$ cat config.mk
export PLATFORM = ihp-sg13g2
export DESIGN_NAME = key_sequence_tx_flat
export DESIGN_NICKNAME = d
export VERILOG_FILES = /design/src/rtl/key_sequence_tx_if.sv /design/src/rtl/key_sequence_tx.sv /design/src/flat_wrapper.sv
export SDC_FILE = /design/constraint.sdc
export NUM_CORES = 1
export LEC_CHECK = 0
export BUFFER_PORTS_ARGS = -buffer_cell sg13g2_buf_2
export CAP_MARGIN = 10
export CELL_PAD_IN_SITES_DETAIL_PLACEMENT = 1
export CELL_PAD_IN_SITES_GLOBAL_PLACEMENT = 1
export CORE_AREA = 20 20 95 106
export DETAILED_ROUTE_END_ITERATION = 8
export DIE_AREA = 0 0 115 126
export GPL_TIMING_DRIVEN = 0
export PLACE_DENSITY_LB_ADDON = 0.1
export SLEW_MARGIN = 20
export SYNTH_ARGS = -nofsm -noshare
export SYNTH_HDL_FRONTEND = slang
export SYNTH_SLANG_ARGS = --single-unit
$ cat constraint.sdc
create_clock -name clk -period 2.06 [get_ports clk]
set_input_delay 0.309 -clock clk [delete_from_list [all_inputs] [get_ports clk]]
set_output_delay 0.309 -clock clk [all_outputs]
set_load 0.02 [all_outputs]
$ cat src/rtl/key_sequence_tx_if.sv
// key_sequence_tx_if -- control and serial-output bundle for key_sequence_tx.
//
// Ports (as signals of the interface):
//   start     : request one key transmission
//   abort     : cancel the transmission in progress
//   key_load  : write key_in into the key register
//   key_in    : new key value (KEY_LEN bits)
//   tx_bit    : serial key bit, MSB first
//   tx_valid  : tx_bit carries a key bit this cycle
//   busy      : transmission or guard gap in progress
//   done      : one-cycle pulse on normal completion
//   aborted   : one-cycle pulse on cancelled transmission
//   err       : one-cycle pulse when a start is rejected
// Modports: master drives the requests, slave is the transmitter.
interface key_sequence_tx_if #(
  parameter int KEY_LEN = 11
);
  logic               start;
  logic               abort;
  logic               key_load;
  logic [KEY_LEN-1:0] key_in;
  logic               tx_bit;
  logic               tx_valid;
  logic               busy;
  logic               done;
  logic               aborted;
  logic               err;

  modport master (
    output start, abort, key_load, key_in,
    input  tx_bit, tx_valid, busy, done, aborted, err
  );

  modport slave (
    input  start, abort, key_load, key_in,
    output tx_bit, tx_valid, busy, done, aborted, err
  );
endinterface

$ cat src/rtl/key_sequence_tx.sv
// key_sequence_tx -- serial key transmitter.
//
// Sends the stored KEY_LEN-bit key MSB first, one bit per cycle, followed by
// GAP_CYCLES guard cycles and a one-cycle completion state. A key holding two
// adjacent 1 bits is rejected at start with a one-cycle err pulse. The key
// register can only be rewritten while idle.
//
// Ports:
//   clk : clock, rising edge
//   rst : asynchronous, active-high reset
//   bus : key_sequence_tx_if.slave (start/abort/key_load/key_in in,
//         tx_bit/tx_valid/busy/done/aborted/err out)
module key_sequence_tx #(
  parameter int                 KEY_LEN    = 11,
  parameter logic [KEY_LEN-1:0] KEY_INIT   = 11'b00010010100,
  parameter int                 GAP_CYCLES = 4
) (
  input  logic              clk,
  input  logic              rst,
  key_sequence_tx_if.slave  bus
);

  localparam int                 CNT_W    = $clog2(KEY_LEN);
  localparam logic [CNT_W-1:0]   CNT_LAST = CNT_W'(KEY_LEN - 1);
  localparam logic [3:0]         GAP_LOAD = 4'(GAP_CYCLES);

  typedef enum logic [1:0] {
    IDLE = 2'd0,
    SEND = 2'd1,
    GAP  = 2'd2,
    FIN  = 2'd3
  } state_t;

  state_t             state;
  state_t             state_nxt;
  logic [KEY_LEN-1:0] key_reg;
  logic [KEY_LEN-1:0] shreg;
  logic [CNT_W-1:0]   bit_cnt;
  logic [3:0]         gap_cnt;
  logic               err_r;
  logic               aborted_r;

  logic               key_ok;
  logic               load_key;
  logic               enter_send;
  logic               enter_gap;
  logic               err_nxt;
  logic               abort_nxt;

  // A key is usable only if no two neighbouring bits are both 1.
  function automatic logic key_valid(input logic [KEY_LEN-1:0] k);
    return (k & (k >> 1)) == '0;
  endfunction

  assign key_ok = key_valid(key_reg);

  always_ff @(posedge clk or posedge rst) begin
    if (rst) state <= IDLE;
    else     state <= state_nxt;
  end

  always_comb begin
    state_nxt  = state;
    load_key   = 1'b0;
    enter_send = 1'b0;
    enter_gap  = 1'b0;
    err_nxt    = 1'b0;
    abort_nxt  = 1'b0;
    case (state)
      IDLE: begin
        // key_load wins over start; abort has no meaning here.
        if (bus.key_load) begin
          load_key = 1'b1;
        end else if (bus.start) begin
          if (key_ok) begin
            state_nxt  = SEND;
            enter_send = 1'b1;
          end else begin
            err_nxt = 1'b1;
          end
        end
      end
      SEND: begin
        if (bus.abort) begin
          state_nxt = IDLE;
          abort_nxt = 1'b1;
        end else if (bit_cnt == '0) begin
          state_nxt = GAP;
          enter_gap = 1'b1;
        end
      end
      GAP: begin
        if (bus.abort) begin
          state_nxt = IDLE;
          abort_nxt = 1'b1;
        end else if (gap_cnt <= 4'd1) begin
          state_nxt = FIN;
        end
      end
      FIN:     state_nxt = IDLE;
      default: state_nxt = IDLE;
    endcase
  end

  always_ff @(posedge clk or posedge rst) begin
    if (rst) begin
      key_reg   <= KEY_INIT;
      shreg     <= '0;
      bit_cnt   <= '0;
      gap_cnt   <= '0;
      err_r     <= 1'b0;
      aborted_r <= 1'b0;
    end else begin
      // Status pulses are registered so they appear for exactly the cycle
      // after the decision, while the FSM is already back in IDLE.
      err_r     <= err_nxt;
      aborted_r <= abort_nxt;

      if (load_key) key_reg <= bus.key_in;

      if (enter_send) begin
        shreg   <= key_reg;
        bit_cnt <= CNT_LAST;
      end else if (state == SEND) begin
        shreg <= shreg << 1;
        // Counter saturates at zero; it is only reloaded on entry to SEND.
        if (bit_cnt != '0) bit_cnt <= bit_cnt - CNT_W'(1);
      end

      if (enter_gap) begin
        gap_cnt <= GAP_LOAD;
      end else if (state == GAP && gap_cnt != 4'd0) begin
        gap_cnt <= gap_cnt - 4'd1;
      end
    end
  end

  assign bus.tx_valid = (state == SEND);
  assign bus.tx_bit   = (state == SEND) & shreg[KEY_LEN-1];
  assign bus.busy     = (state == SEND) || (state == GAP);
  assign bus.done     = (state == FIN);
  assign bus.aborted  = aborted_r;
  assign bus.err      = err_r;

endmodule

$ cat src/flat_wrapper.sv
// flat-port wrapper written by rule: the top's interface ports become plain ports
module key_sequence_tx_flat 
#(
  parameter int                 KEY_LEN    = 11,
  parameter logic [KEY_LEN-1:0] KEY_INIT   = 11'b00010010100,
  parameter int                 GAP_CYCLES = 4
)
  (clk, rst, bus_start, bus_abort, bus_key_load, bus_key_in, bus_tx_bit, bus_tx_valid, bus_busy, bus_done, bus_aborted, bus_err);
  key_sequence_tx_if #(.KEY_LEN(KEY_LEN)) bus_i ();
  input  logic clk;
  input  logic rst;
  input wire logic [$bits(bus_i.start)-1:0] bus_start;
  input wire logic [$bits(bus_i.abort)-1:0] bus_abort;
  input wire logic [$bits(bus_i.key_load)-1:0] bus_key_load;
  input wire logic [$bits(bus_i.key_in)-1:0] bus_key_in;
  output wire logic [$bits(bus_i.tx_bit)-1:0] bus_tx_bit;
  output wire logic [$bits(bus_i.tx_valid)-1:0] bus_tx_valid;
  output wire logic [$bits(bus_i.busy)-1:0] bus_busy;
  output wire logic [$bits(bus_i.done)-1:0] bus_done;
  output wire logic [$bits(bus_i.aborted)-1:0] bus_aborted;
  output wire logic [$bits(bus_i.err)-1:0] bus_err;
  assign bus_i.start = bus_start;
  assign bus_i.abort = bus_abort;
  assign bus_i.key_load = bus_key_load;
  assign bus_i.key_in = bus_key_in;
  assign bus_tx_bit = bus_i.tx_bit;
  assign bus_tx_valid = bus_i.tx_valid;
  assign bus_busy = bus_i.busy;
  assign bus_done = bus_i.done;
  assign bus_aborted = bus_i.aborted;
  assign bus_err = bus_i.err;
  key_sequence_tx #(.KEY_LEN(KEY_LEN), .KEY_INIT(KEY_INIT), .GAP_CYCLES(GAP_CYCLES)) u_core (.clk(clk), .rst(rst), .bus(bus_i));
endmodule
==> results.yml, run 1 <==
cells_and_area:
  postLayoutCellArea_um2: 3360
  syn_to_final_growth_pct: 14.3
  final_cell_mix: "dfrbpq_1 (34), buf_2 (22), o21ai_1 (16)"
  n_antenna_cell: 0
  drive_gt1_frac: 0.227
  nets: 206
  final_common_cell: "dfrbpq_1"
  n_fill_cell: 416
setup_path:
  cp_cell_sequence: "nand2b_1 > buf_4 > buf_8 > buf_1 > nand2_1 > buf_2"
  cp_num_buf_inv: 4
  cp_max_fo: 8
  crit_arrival_ps: 1180
  path_class: "reg2out"
  cpLargestDelayFamily: "buffers and inverters"
  critPathMaxStageDelay_ps: 230
  crit_path_end_kind: "output pin"
  rrSetupSlack_ps: 870
  worstRegToRegCells: 8
  required_ps: 1750
  r2r_start: "u_core.key_reg[6]$_DFFE_PP0P_"
  slowest_stage: "dfrbpq_1"
  cp.depth: 6
  startpoint_type: "flop"
  critPathLaunch: "u_core.state[1]$_DFFE_PP0P_"
synthesis:
  syn_inst: 149
  syn_avg_cell_area_um2: 19.7
  synth_area_um2: 2940
  yosys-top-cells-area: "dfrbpq_1 (57%), mux2_1 (8.0%), o21ai_1 (4.9%)"
  ys_seq_area_frac: 0.566
  yosysTopAreaCellShare: 0.566
  ys_types: 25
  synth-seq-cells: 34
  yosys_warnings: 1
  synth.net_count: 165
  yosys.area.top_type: "dfrbpq_1"
detailed_routing:
  vias_per_cell: 6.09
  ant_nets: 0
  drc: 0
  num_vias: 1182
  routed_wl_mm: 5.23
  first_pass_iters: 4
  wl_per_cell_um: 27.0
  drt_iter0_drc: 37
pwr:
  swShare: 0.198
  power_switching_w: 0.000361
  p_leak_nw: 178
  power_frac_clock: 0.183
  comb_power_share: 0.140
  ir_worst_vdd_v: 0.00260
  powerDensity_nw_per_um2: 543
  intPower_w: 0.00146
  seq_power_share: 0.677
global_route:
  grt_max_degree: 9
  grt_pass1_vias: 1264
  antenna_found_initial: 0
  grt_pass1_wl_mm: 8.32
  grt-ovfl-total: 0
  track_usage: 0.0552
clock_network:
  cts_buffers: 9
  clk_pin_slew_worst_paths_ps: 40
  cts_tree: "done"
  cts_num_sinks: 34
  cts-resized-gates: 0
  cts_hold_buf: 0
  cts_max_level: 3
  clock_latency_ps: 230
  cts.path.max_buffers: 2
  post-cts-setup-buffer-count: 0
  cts-root-buf: "buf_4"
timing:
  hold_viol: 0
  clock_skew_ps: 5.09
  maxSlewViolCount: 0
  finalSetupViolCount: 0
  rsz0062_at_grt: "no"
  fin_crit_ps: 1490
  fin_tns_setup_ps: 0
  worst_slew_pin_slew_ps: 253
  slew_headroom: 0.899
  fmax_mhz: 673
  fin_crit_sh: 0.722
  fanout_violations: 0
hold_path:
  min_from: "bus_key_in[7]"
  holdPathStages: 2
  hold_path_class: "in2reg"
floorplanning:
  rows: 22
  die_h_um: 126
  die_w_um: 115
  taps: 0
  dieArea_um2: 14500
  ios: 22
  coreArea_um2: 6190
  start_util: 0.475
placement:
  placed_area_um2: 3200
  hpwl_mm: 3.98
  port-buffer-count: 21
  place_congestion: 0.476
status:
  run_status: "finished, final reports clean"
job:
  cap_violations: 0
routing by layer:
layer,routed length [µm],vias to the layer above,track usage
Metal1,-,631,-
Metal2,2980,533,0.145
Metal3,2200,18,0.0820
Metal4,56,0,0
Metal5,0,-,0
worst register-to-register path: cells and delay by family (launching register included):
| family | cells | stage delay, ps |
|---|---|---|
| buffers and inverters | 3 | 340 |
| AOI/OAI and AO/OA | 1 | 130 |
| and+or+nand+nor | 4 | 380 |
| DFF | 1 | 210 |
final cells by class:
cell class                      instances  area [µm²]  area share
Buffer                                  6         131      0.0389
Timing Repair Buffer                   30         256      0.0761
Sequential cell                        34        1670       0.496
Inverter                                7        50.8      0.0151
Multi-Input combinational cell        102        1090       0.326
Clock buffer                            9         131      0.0389
Clock inverter                          6        32.7     0.00972
Yosys cell counts:
library cell,count
nand3b_1,3
and3_1,3
inv_8,1
or2_1,1
or2_2,1
nor3_1,7
o21ai_1,16
nor2_2,1
buf_4,2
dfrbpq_1,34
a21o_1,2
nand2b_1,7
buf_8,2
mux2_2,4
buf_2,1
buf_16,1
nor2_1,6
a22oi_1,4
a21oi_1,7
mux2_1,13
nor2b_2,1
nand3_1,7
nand2_1,14
inv_1,6
and2_1,5
power by group through the flow:
stage	logic, W	clock network, W	registers [W]
finish	0.000256	0.000334	0.00124
global route	0.000287	0.000370	0.00125
CTS	0.000258	0.000344	0.00124
detailed placement	0.000255	0	0.00125
global placement	0.000240	0	0.00124
floorplan	0.000201	0	0.00122
logic make-up after synthesis:
group	share of synthesized area
AO/OA/AOI/OAI	0.0943
buffers and inverters	0.0617
flip-flops	0.566
multiplexers	0.107
AND/OR/NAND/NOR	0.170
stage by stage:
stage	worst slack [ps]	instances	hold slack [ps]	util	power, W
global placement	671	170	278	0.506	0.00148
floorplan	954	149	266	-	0.00142
detailed placement	751	179	286	0.517	0.00150
finish	574	194	220	0.543	0.00183
global route	468	194	213	0.543	0.00191
CTS	531	194	213	0.543	0.00184
path summary, 6_finish.rpt:
path | end
max in group asynchronous | u_core.key_reg[3]$_DFFE_PP0P_
hold / removal | u_core.key_reg[7]$_DFFE_PP1P_
setup reg to reg | u_core.shreg[10]$_DFFE_PP0P_
min in group asynchronous | u_core.shreg[5]$_DFFE_PP0P_
hold reg to reg | u_core.shreg[0]$_DFFE_PP0P_
setup / recovery | bus_busy
(Power assumes the default switching activity.)
==> run 2: changes to the inputs <==
--- a/config.mk
+++ b/config.mk
@@ -9,9 +9,9 @@
 export CAP_MARGIN = 10
 export CELL_PAD_IN_SITES_DETAIL_PLACEMENT = 1
 export CELL_PAD_IN_SITES_GLOBAL_PLACEMENT = 1
-export CORE_AREA = 20 20 95 106
+export CORE_AREA = 20 20 101 112
 export DETAILED_ROUTE_END_ITERATION = 8
-export DIE_AREA = 0 0 115 126
+export DIE_AREA = 0 0 121 132
 export GPL_TIMING_DRIVEN = 0
 export PLACE_DENSITY_LB_ADDON = 0.1
 export SLEW_MARGIN = 20
==> constraint.sdc (replaced) <==
create_clock -name clk -period 1.3 [get_ports clk]
set_input_delay 0.195 -clock clk [delete_from_list [all_inputs] [get_ports clk]]
set_output_delay 0.195 -clock clk [all_outputs]
set_load 0.02 [all_outputs]
==> results.yml, run 2 (synthesis gave the netlist of run 1 again) <==
placement:
  placed_cells: 179
  port-buffer-count: 21
  place_congestion: 0.479
  placed_area_um2: 3200
  hpwl_mm: 3.91
detailed_routing:
  drc: 0
  num_vias: 1161
  routed.top_layer: "Metal4"
  wl_metal4_um: 10
  routed_wl_mm: 5.10
  vias_per_cell: 5.98
  first_pass_iters: 4
  wl_per_cell_um: 26.3
  wl_metal2_mm: 2.95
  metal3_length_mm: 2.14
  drt_iter0_drc: 27
  ant_nets: 0
cells_and_area:
  multi_input_area_um2: 1090
  syn_to_final_growth_pct: 15.1
  n_antenna_cell: 0
  final_cell_mix: "dfrbpq_1 (32), buf_2 (24), o21ai_1 (16)"
  drive_gt1_frac: 0.253
  n_fill_cell: 469
  postLayoutCellArea_um2: 3380
  final_common_cell: "dfrbpq_1"
  regArea_um2: 1670
  nets: 206
  instances_no_fill: 194
setup_path:
  cp_max_fo: 8
  startpoint_type: "flop"
  path_class: "reg2out"
  crit_arrival_ps: 990
  required_ps: 1110
  crit_path_end_kind: "output pin"
timing:
  rsz0062_at_grt: "no"
  fin_crit_sh: 0.910
  fanout_violations: 0
  hold_viol: 0
  fin_tns_setup_ps: 0
  clock_skew_ps: 2.91
  fin_crit_ps: 1180
  fmax_mhz: 846
  finalSetupViolCount: 0
  slew_headroom: 0.903
  maxSlewViolCount: 0
  worst_slew_pin_slew_ps: 243
global_route:
  track_usage: 0.0495
  grt_pass1_wl_mm: 8.47
  antenna_found_initial: 0
  grt_max_degree: 9
  grt-ovfl-total: 0
  grt_pass1_vias: 1345
floorplanning:
  start_util: 0.420
  dieArea_um2: 16000
  ios: 22
  rows: 23
  die_h_um: 132
  taps: 0
  coreArea_um2: 7010
  die_w_um: 121
clock_network:
  cts_max_level: 3
  cts-root-buf: "buf_4"
  cts_hold_buf: 0
  clock_latency_ps: 220
  cts_num_sinks: 34
  cts.path.max_buffers: 2
  cts_tree: "done"
  clk_pin_slew_worst_paths_ps: 40
  cts_buffers: 9
pwr:
  p_leak_nw: 228
  ir_worst_vdd_v: 0.00640
  powerDensity_nw_per_um2: 854
  finalPower_w: 0.00289
job:
  cap_violations: 0
status:
  run_status: "finished, final reports clean"
hold_path:
  hold_path_class: "in2reg"
==> run 2: layout make-up <==
cell class                 instances  area share
sequential                        34       0.493
multi-input combinational        102       0.323
timing repair buffer              30      0.0788
buffer                             6      0.0413
clock buffer                       9      0.0386
inverter                           7      0.0150
clock inverter                     6     0.00965
==> run 2: path summary, 6_finish.rpt <==
path	startpoint	endpoint	slack, ps	depth (start not counted)
max in group asynchronous	rst	u_core.key_reg[8]$_DFFE_PP0P_	360	5
min in group asynchronous	rst	u_core.state[1]$_DFFE_PP0P_	370	3
worst min-delay path	bus_key_in[2]	u_core.key_reg[2]$_DFFE_PP1P_	110	2
worst min register to register	u_core.shreg[10]$_DFFE_PP0P_	u_core.shreg[10]$_DFFE_PP0P_	300	2
worst max register to register	u_core.key_reg[6]$_DFFE_PP0P_	u_core.shreg[0]$_DFFE_PP0P_	170	8
worst max-delay path	u_core.state[1]$_DFFE_PP0P_	bus_busy	120	6
==> run 2: what timing repair did <==
action | 4_1_cts | 5_1_grt
setup buffers | 0 | 0
setup endpoints to repair | 1 | 5
resized for setup | 2 | 5
cloned | 0 | 0
==> run 2: critical path, stage by stage (launching register included) <==
cell	delay (ps)
dfrbpq_2	210
nand2b_1	100
buf_8	100
buf_8	80
buf_4	100
nand2_1	70
buf_2	110
==> run 2: through the flow <==
step	util	hold WS, ps	setup WS [ps]
detailed placement	0.456	283	91.4
global placement	0.447	279	22.7
floorplan	-	248	308
global route	0.483	94.3	29.8
finish	0.483	112	118
CTS	0.480	104	18.6
==> run 2: where the power goes <==
part	total (W)	switching, W	internal [W]
logic	0.000409	0.000173	0.000237
clock network	0.000523	0.000256	0.000267
registers	0.00196	0.000136	0.00182
==> run 2: metal layers <==
| layer | vias to the layer above | global-route usage |
|---|---|---|
| Metal2 | 524 | 0.127 |
| Metal3 | 4 | 0.0763 |
| Metal1 | 633 | - |
| Metal4 | 0 | 0 |
| Metal5 | - | 0 |
==> run 3: changes to the inputs <==
--- a/config.mk
+++ b/config.mk
@@ -5,13 +5,14 @@
 export SDC_FILE = /design/constraint.sdc
 export NUM_CORES = 1
 export LEC_CHECK = 0
+export ABC_AREA = 1
 export BUFFER_PORTS_ARGS = -buffer_cell sg13g2_buf_2
 export CAP_MARGIN = 10
 export CELL_PAD_IN_SITES_DETAIL_PLACEMENT = 1
 export CELL_PAD_IN_SITES_GLOBAL_PLACEMENT = 1
-export CORE_AREA = 20 20 101 112
+export CORE_AREA = 20 20 105 117
 export DETAILED_ROUTE_END_ITERATION = 8
-export DIE_AREA = 0 0 121 132
+export DIE_AREA = 0 0 125 137
 export GPL_TIMING_DRIVEN = 0
 export PLACE_DENSITY_LB_ADDON = 0.1
 export SLEW_MARGIN = 20
==> results.yml, run 3 <==
setup_path:
  cpLargestDelayFamily: "buffers and inverters"
  crit_arrival_ps: 1010
  path_class: "reg2out"
  r2r_start: "u_core.key_reg[2]$_DFFE_PP1P_"
  startpoint_type: "flop"
  cp.depth: 7
  rr_endpoint: "u_core.shreg[5]$_DFFE_PP0P_"
  rrSetupSlack_ps: 100
  required_ps: 1110
  worstRegToRegCells: 10
  critPathMaxStageDelay_ps: 220
  critPathLaunch: "u_core.state[1]$_DFFE_PP0P_"
  cp_cell_sequence: "nor2_2 > inv_2 > buf_8 > buf_2 > buf_8 > nor2b_1 > buf_2"
  cp_num_buf_inv: 5
  slowest_stage: "dfrbpq_1"
  cp_max_fo: 8
  crit_path_end_kind: "output pin"
  crit_end: "bus_tx_bit"
timing:
  fin_tns_setup_ps: 0
  hold_viol: 0
  finalSetupViolCount: 0
  fin_crit_sh: 0.926
  clock_skew_ps: 4.81
  fanout_violations: 0
  whs_ps: 106
  fin_crit_ps: 1200
  worst_slew_pin_slew_ps: 244
  fmax_mhz: 831
  maxSlewViolCount: 0
  slew_headroom: 0.903
detailed_routing:
  first_pass_iters: 4
  wl_metal4_um: 66
  wl_metal2_mm: 3.75
  routed_wl_mm: 6.18
  ant_nets: 0
  drc: 0
  num_vias: 1467
  drt_iter0_drc: 84
  wl_per_cell_um: 23.5
  vias_per_cell: 5.58
  metal3_length_mm: 2.36
cells_and_area:
  n_antenna_cell: 0
  syn_to_final_growth_pct: 16.9
  final_cell_mix: "nand2_1 (51), dfrbpq_1 (33), inv_1 (25)"
  final_common_cell: "nand2_1"
  n_fill_cell: 552
  multi_input_area_um2: 1270
  drive_gt1_frac: 0.278
  regArea_um2: 1670
  nets: 275
floorplanning:
  ios: 22
  die_w_um: 125
  taps: 0
  coreArea_um2: 7660
  rows: 24
  die_h_um: 137
  dieArea_um2: 17100
  start_util: 0.413
synthesis:
  synth_flop_cell: "dfrbpq_1"
  ys_seq_area_frac: 0.527
  yosys_warnings: 1
  ys_top_cells_by_count: "nand2_1 (51), dfrbpq_1 (34), nand2_2 (21)"
  yosys-top-cells-area: "dfrbpq_1 (53%), nand2_1 (12%), nand2_2 (7.2%)"
  yosys.area.top_type: "dfrbpq_1"
  yosysTopAreaCellShare: 0.527
  syn_avg_cell_area_um2: 15.1
  synth_area_um2: 3160
  synth.net_count: 226
  synth-seq-cells: 34
  synth_most_common_cell: "nand2_1"
  ys_types: 23
  syn_inst: 210
clock_network:
  clock_latency_ps: 230
  cts-root-buf: "buf_4"
  cts_num_sinks: 34
  clk_pin_slew_worst_paths_ps: 40
  cts_tree: "done"
  cts.path.max_buffers: 2
  cts_max_level: 3
  cts_buffers: 9
pwr:
  ir_worst_vdd_v: 0.00699
  powerDensity_nw_per_um2: 1020
  p_leak_nw: 237
global_route:
  grt_pass1_vias: 1563
  grt_pass1_wl_mm: 10.0
  track_usage: 0.0538
  grt-ovfl-total: 0
  grt_max_degree: 9
  antenna_found_initial: 0
placement:
  hpwl_mm: 4.84
  port-buffer-count: 21
  place_congestion: 0.486
status:
  run_status: "finished, final reports clean"
job:
  cap_violations: 0
hold_path:
  hold_path_class: "in2reg"
==> run 3: cell types whose count changed after synthesis, sizes merged, moves of 4 or more <==
cell	previous run	this run
inv	7	25
nand3	7	18
mux2	17	1
a21oi	7	14
nor2b	1	5
nand2	14	72
nand2b	7	1
nor2	7	14
o21ai	16	7
a22oi	4	0
==> run 3: timing repair <==
action / CTS / global route
hold buffers: 0 / 0
setup endpoints to repair: 9 / 12
pin swaps: 1 / 3
setup buffers: 1 / 3
resized for setup: 7 / 8
==> run 3: metrics by stage <==
stage / std cells / total power [W] / area [µm²] / setup WS, ps / utilization
2_1_floorplan: 210 / 0.00282 / 3160 / 308 / -
3_3_place_gp: 231 / 0.00307 / 3350 / 0.910 / 0.438
3_5_place_dp: 244 / 0.00317 / 3450 / -43.3 / 0.450
4_1_cts: 260 / 0.00373 / 3630 / -20.3 / 0.474
5_1_grt: 263 / 0.00400 / 3700 / -2.99 / 0.482
6_report: 263 / 0.00376 / 3700 / 95.9 / 0.482
==> run 3: worst min-delay path by stage <==
stage / start / cells after the start / slack [ps] / end
final: bus_key_in[2] / 2 / 110 / u_core.key_reg[2]$_DFFE_PP1P_
after global routing: bus_key_in[2] / 2 / 90 / u_core.key_reg[2]$_DFFE_PP1P_
after floorplan: u_core.gap_cnt[3]$_DFFE_PP0P_ / 2 / 270 / u_core.gap_cnt[3]$_DFFE_PP0P_
after global placement: u_core.gap_cnt[3]$_DFFE_PP0P_ / 2 / 280 / u_core.gap_cnt[3]$_DFFE_PP0P_
after CTS: bus_key_in[2] / 2 / 100 / u_core.key_reg[2]$_DFFE_PP1P_
after detailed placement: u_core.shreg[9]$_DFFE_PP0P_ / 2 / 290 / u_core.shreg[9]$_DFFE_PP0P_
==> run 3: logic make-up after synthesis <==
kind of cell | synth area share
and+or+nand+nor | 0.336
DFF | 0.527
buffers and inverters | 0.0717
AOI/OAI and AO/OA | 0.0602
muxes | 0.00574
==> run 3: final cells by class <==
class / count / share of cell area
Timing Repair Buffer: 38 / 0.0987
Inverter: 25 / 0.0398
Multi-Input combinational cell: 144 / 0.344
Sequential cell: 34 / 0.451
Buffer: 7 / 0.0226
Clock buffer: 9 / 0.0353
Clock inverter: 6 / 0.00884
==> run 3: power breakdown <==
group	switching [W]	internal (W)
Sequential	0.000176	0.00199
Clock	0.000264	0.000267
Combinational	0.000621	0.000447
==> run 3: routing by layer <==
metal   share of wire  track usage  up-vias
Metal1              -            -      792
Metal2           0.61        0.149      668
Metal3           0.38       0.0745        7
Metal4          0.011            0        0
Metal5              0            0        -
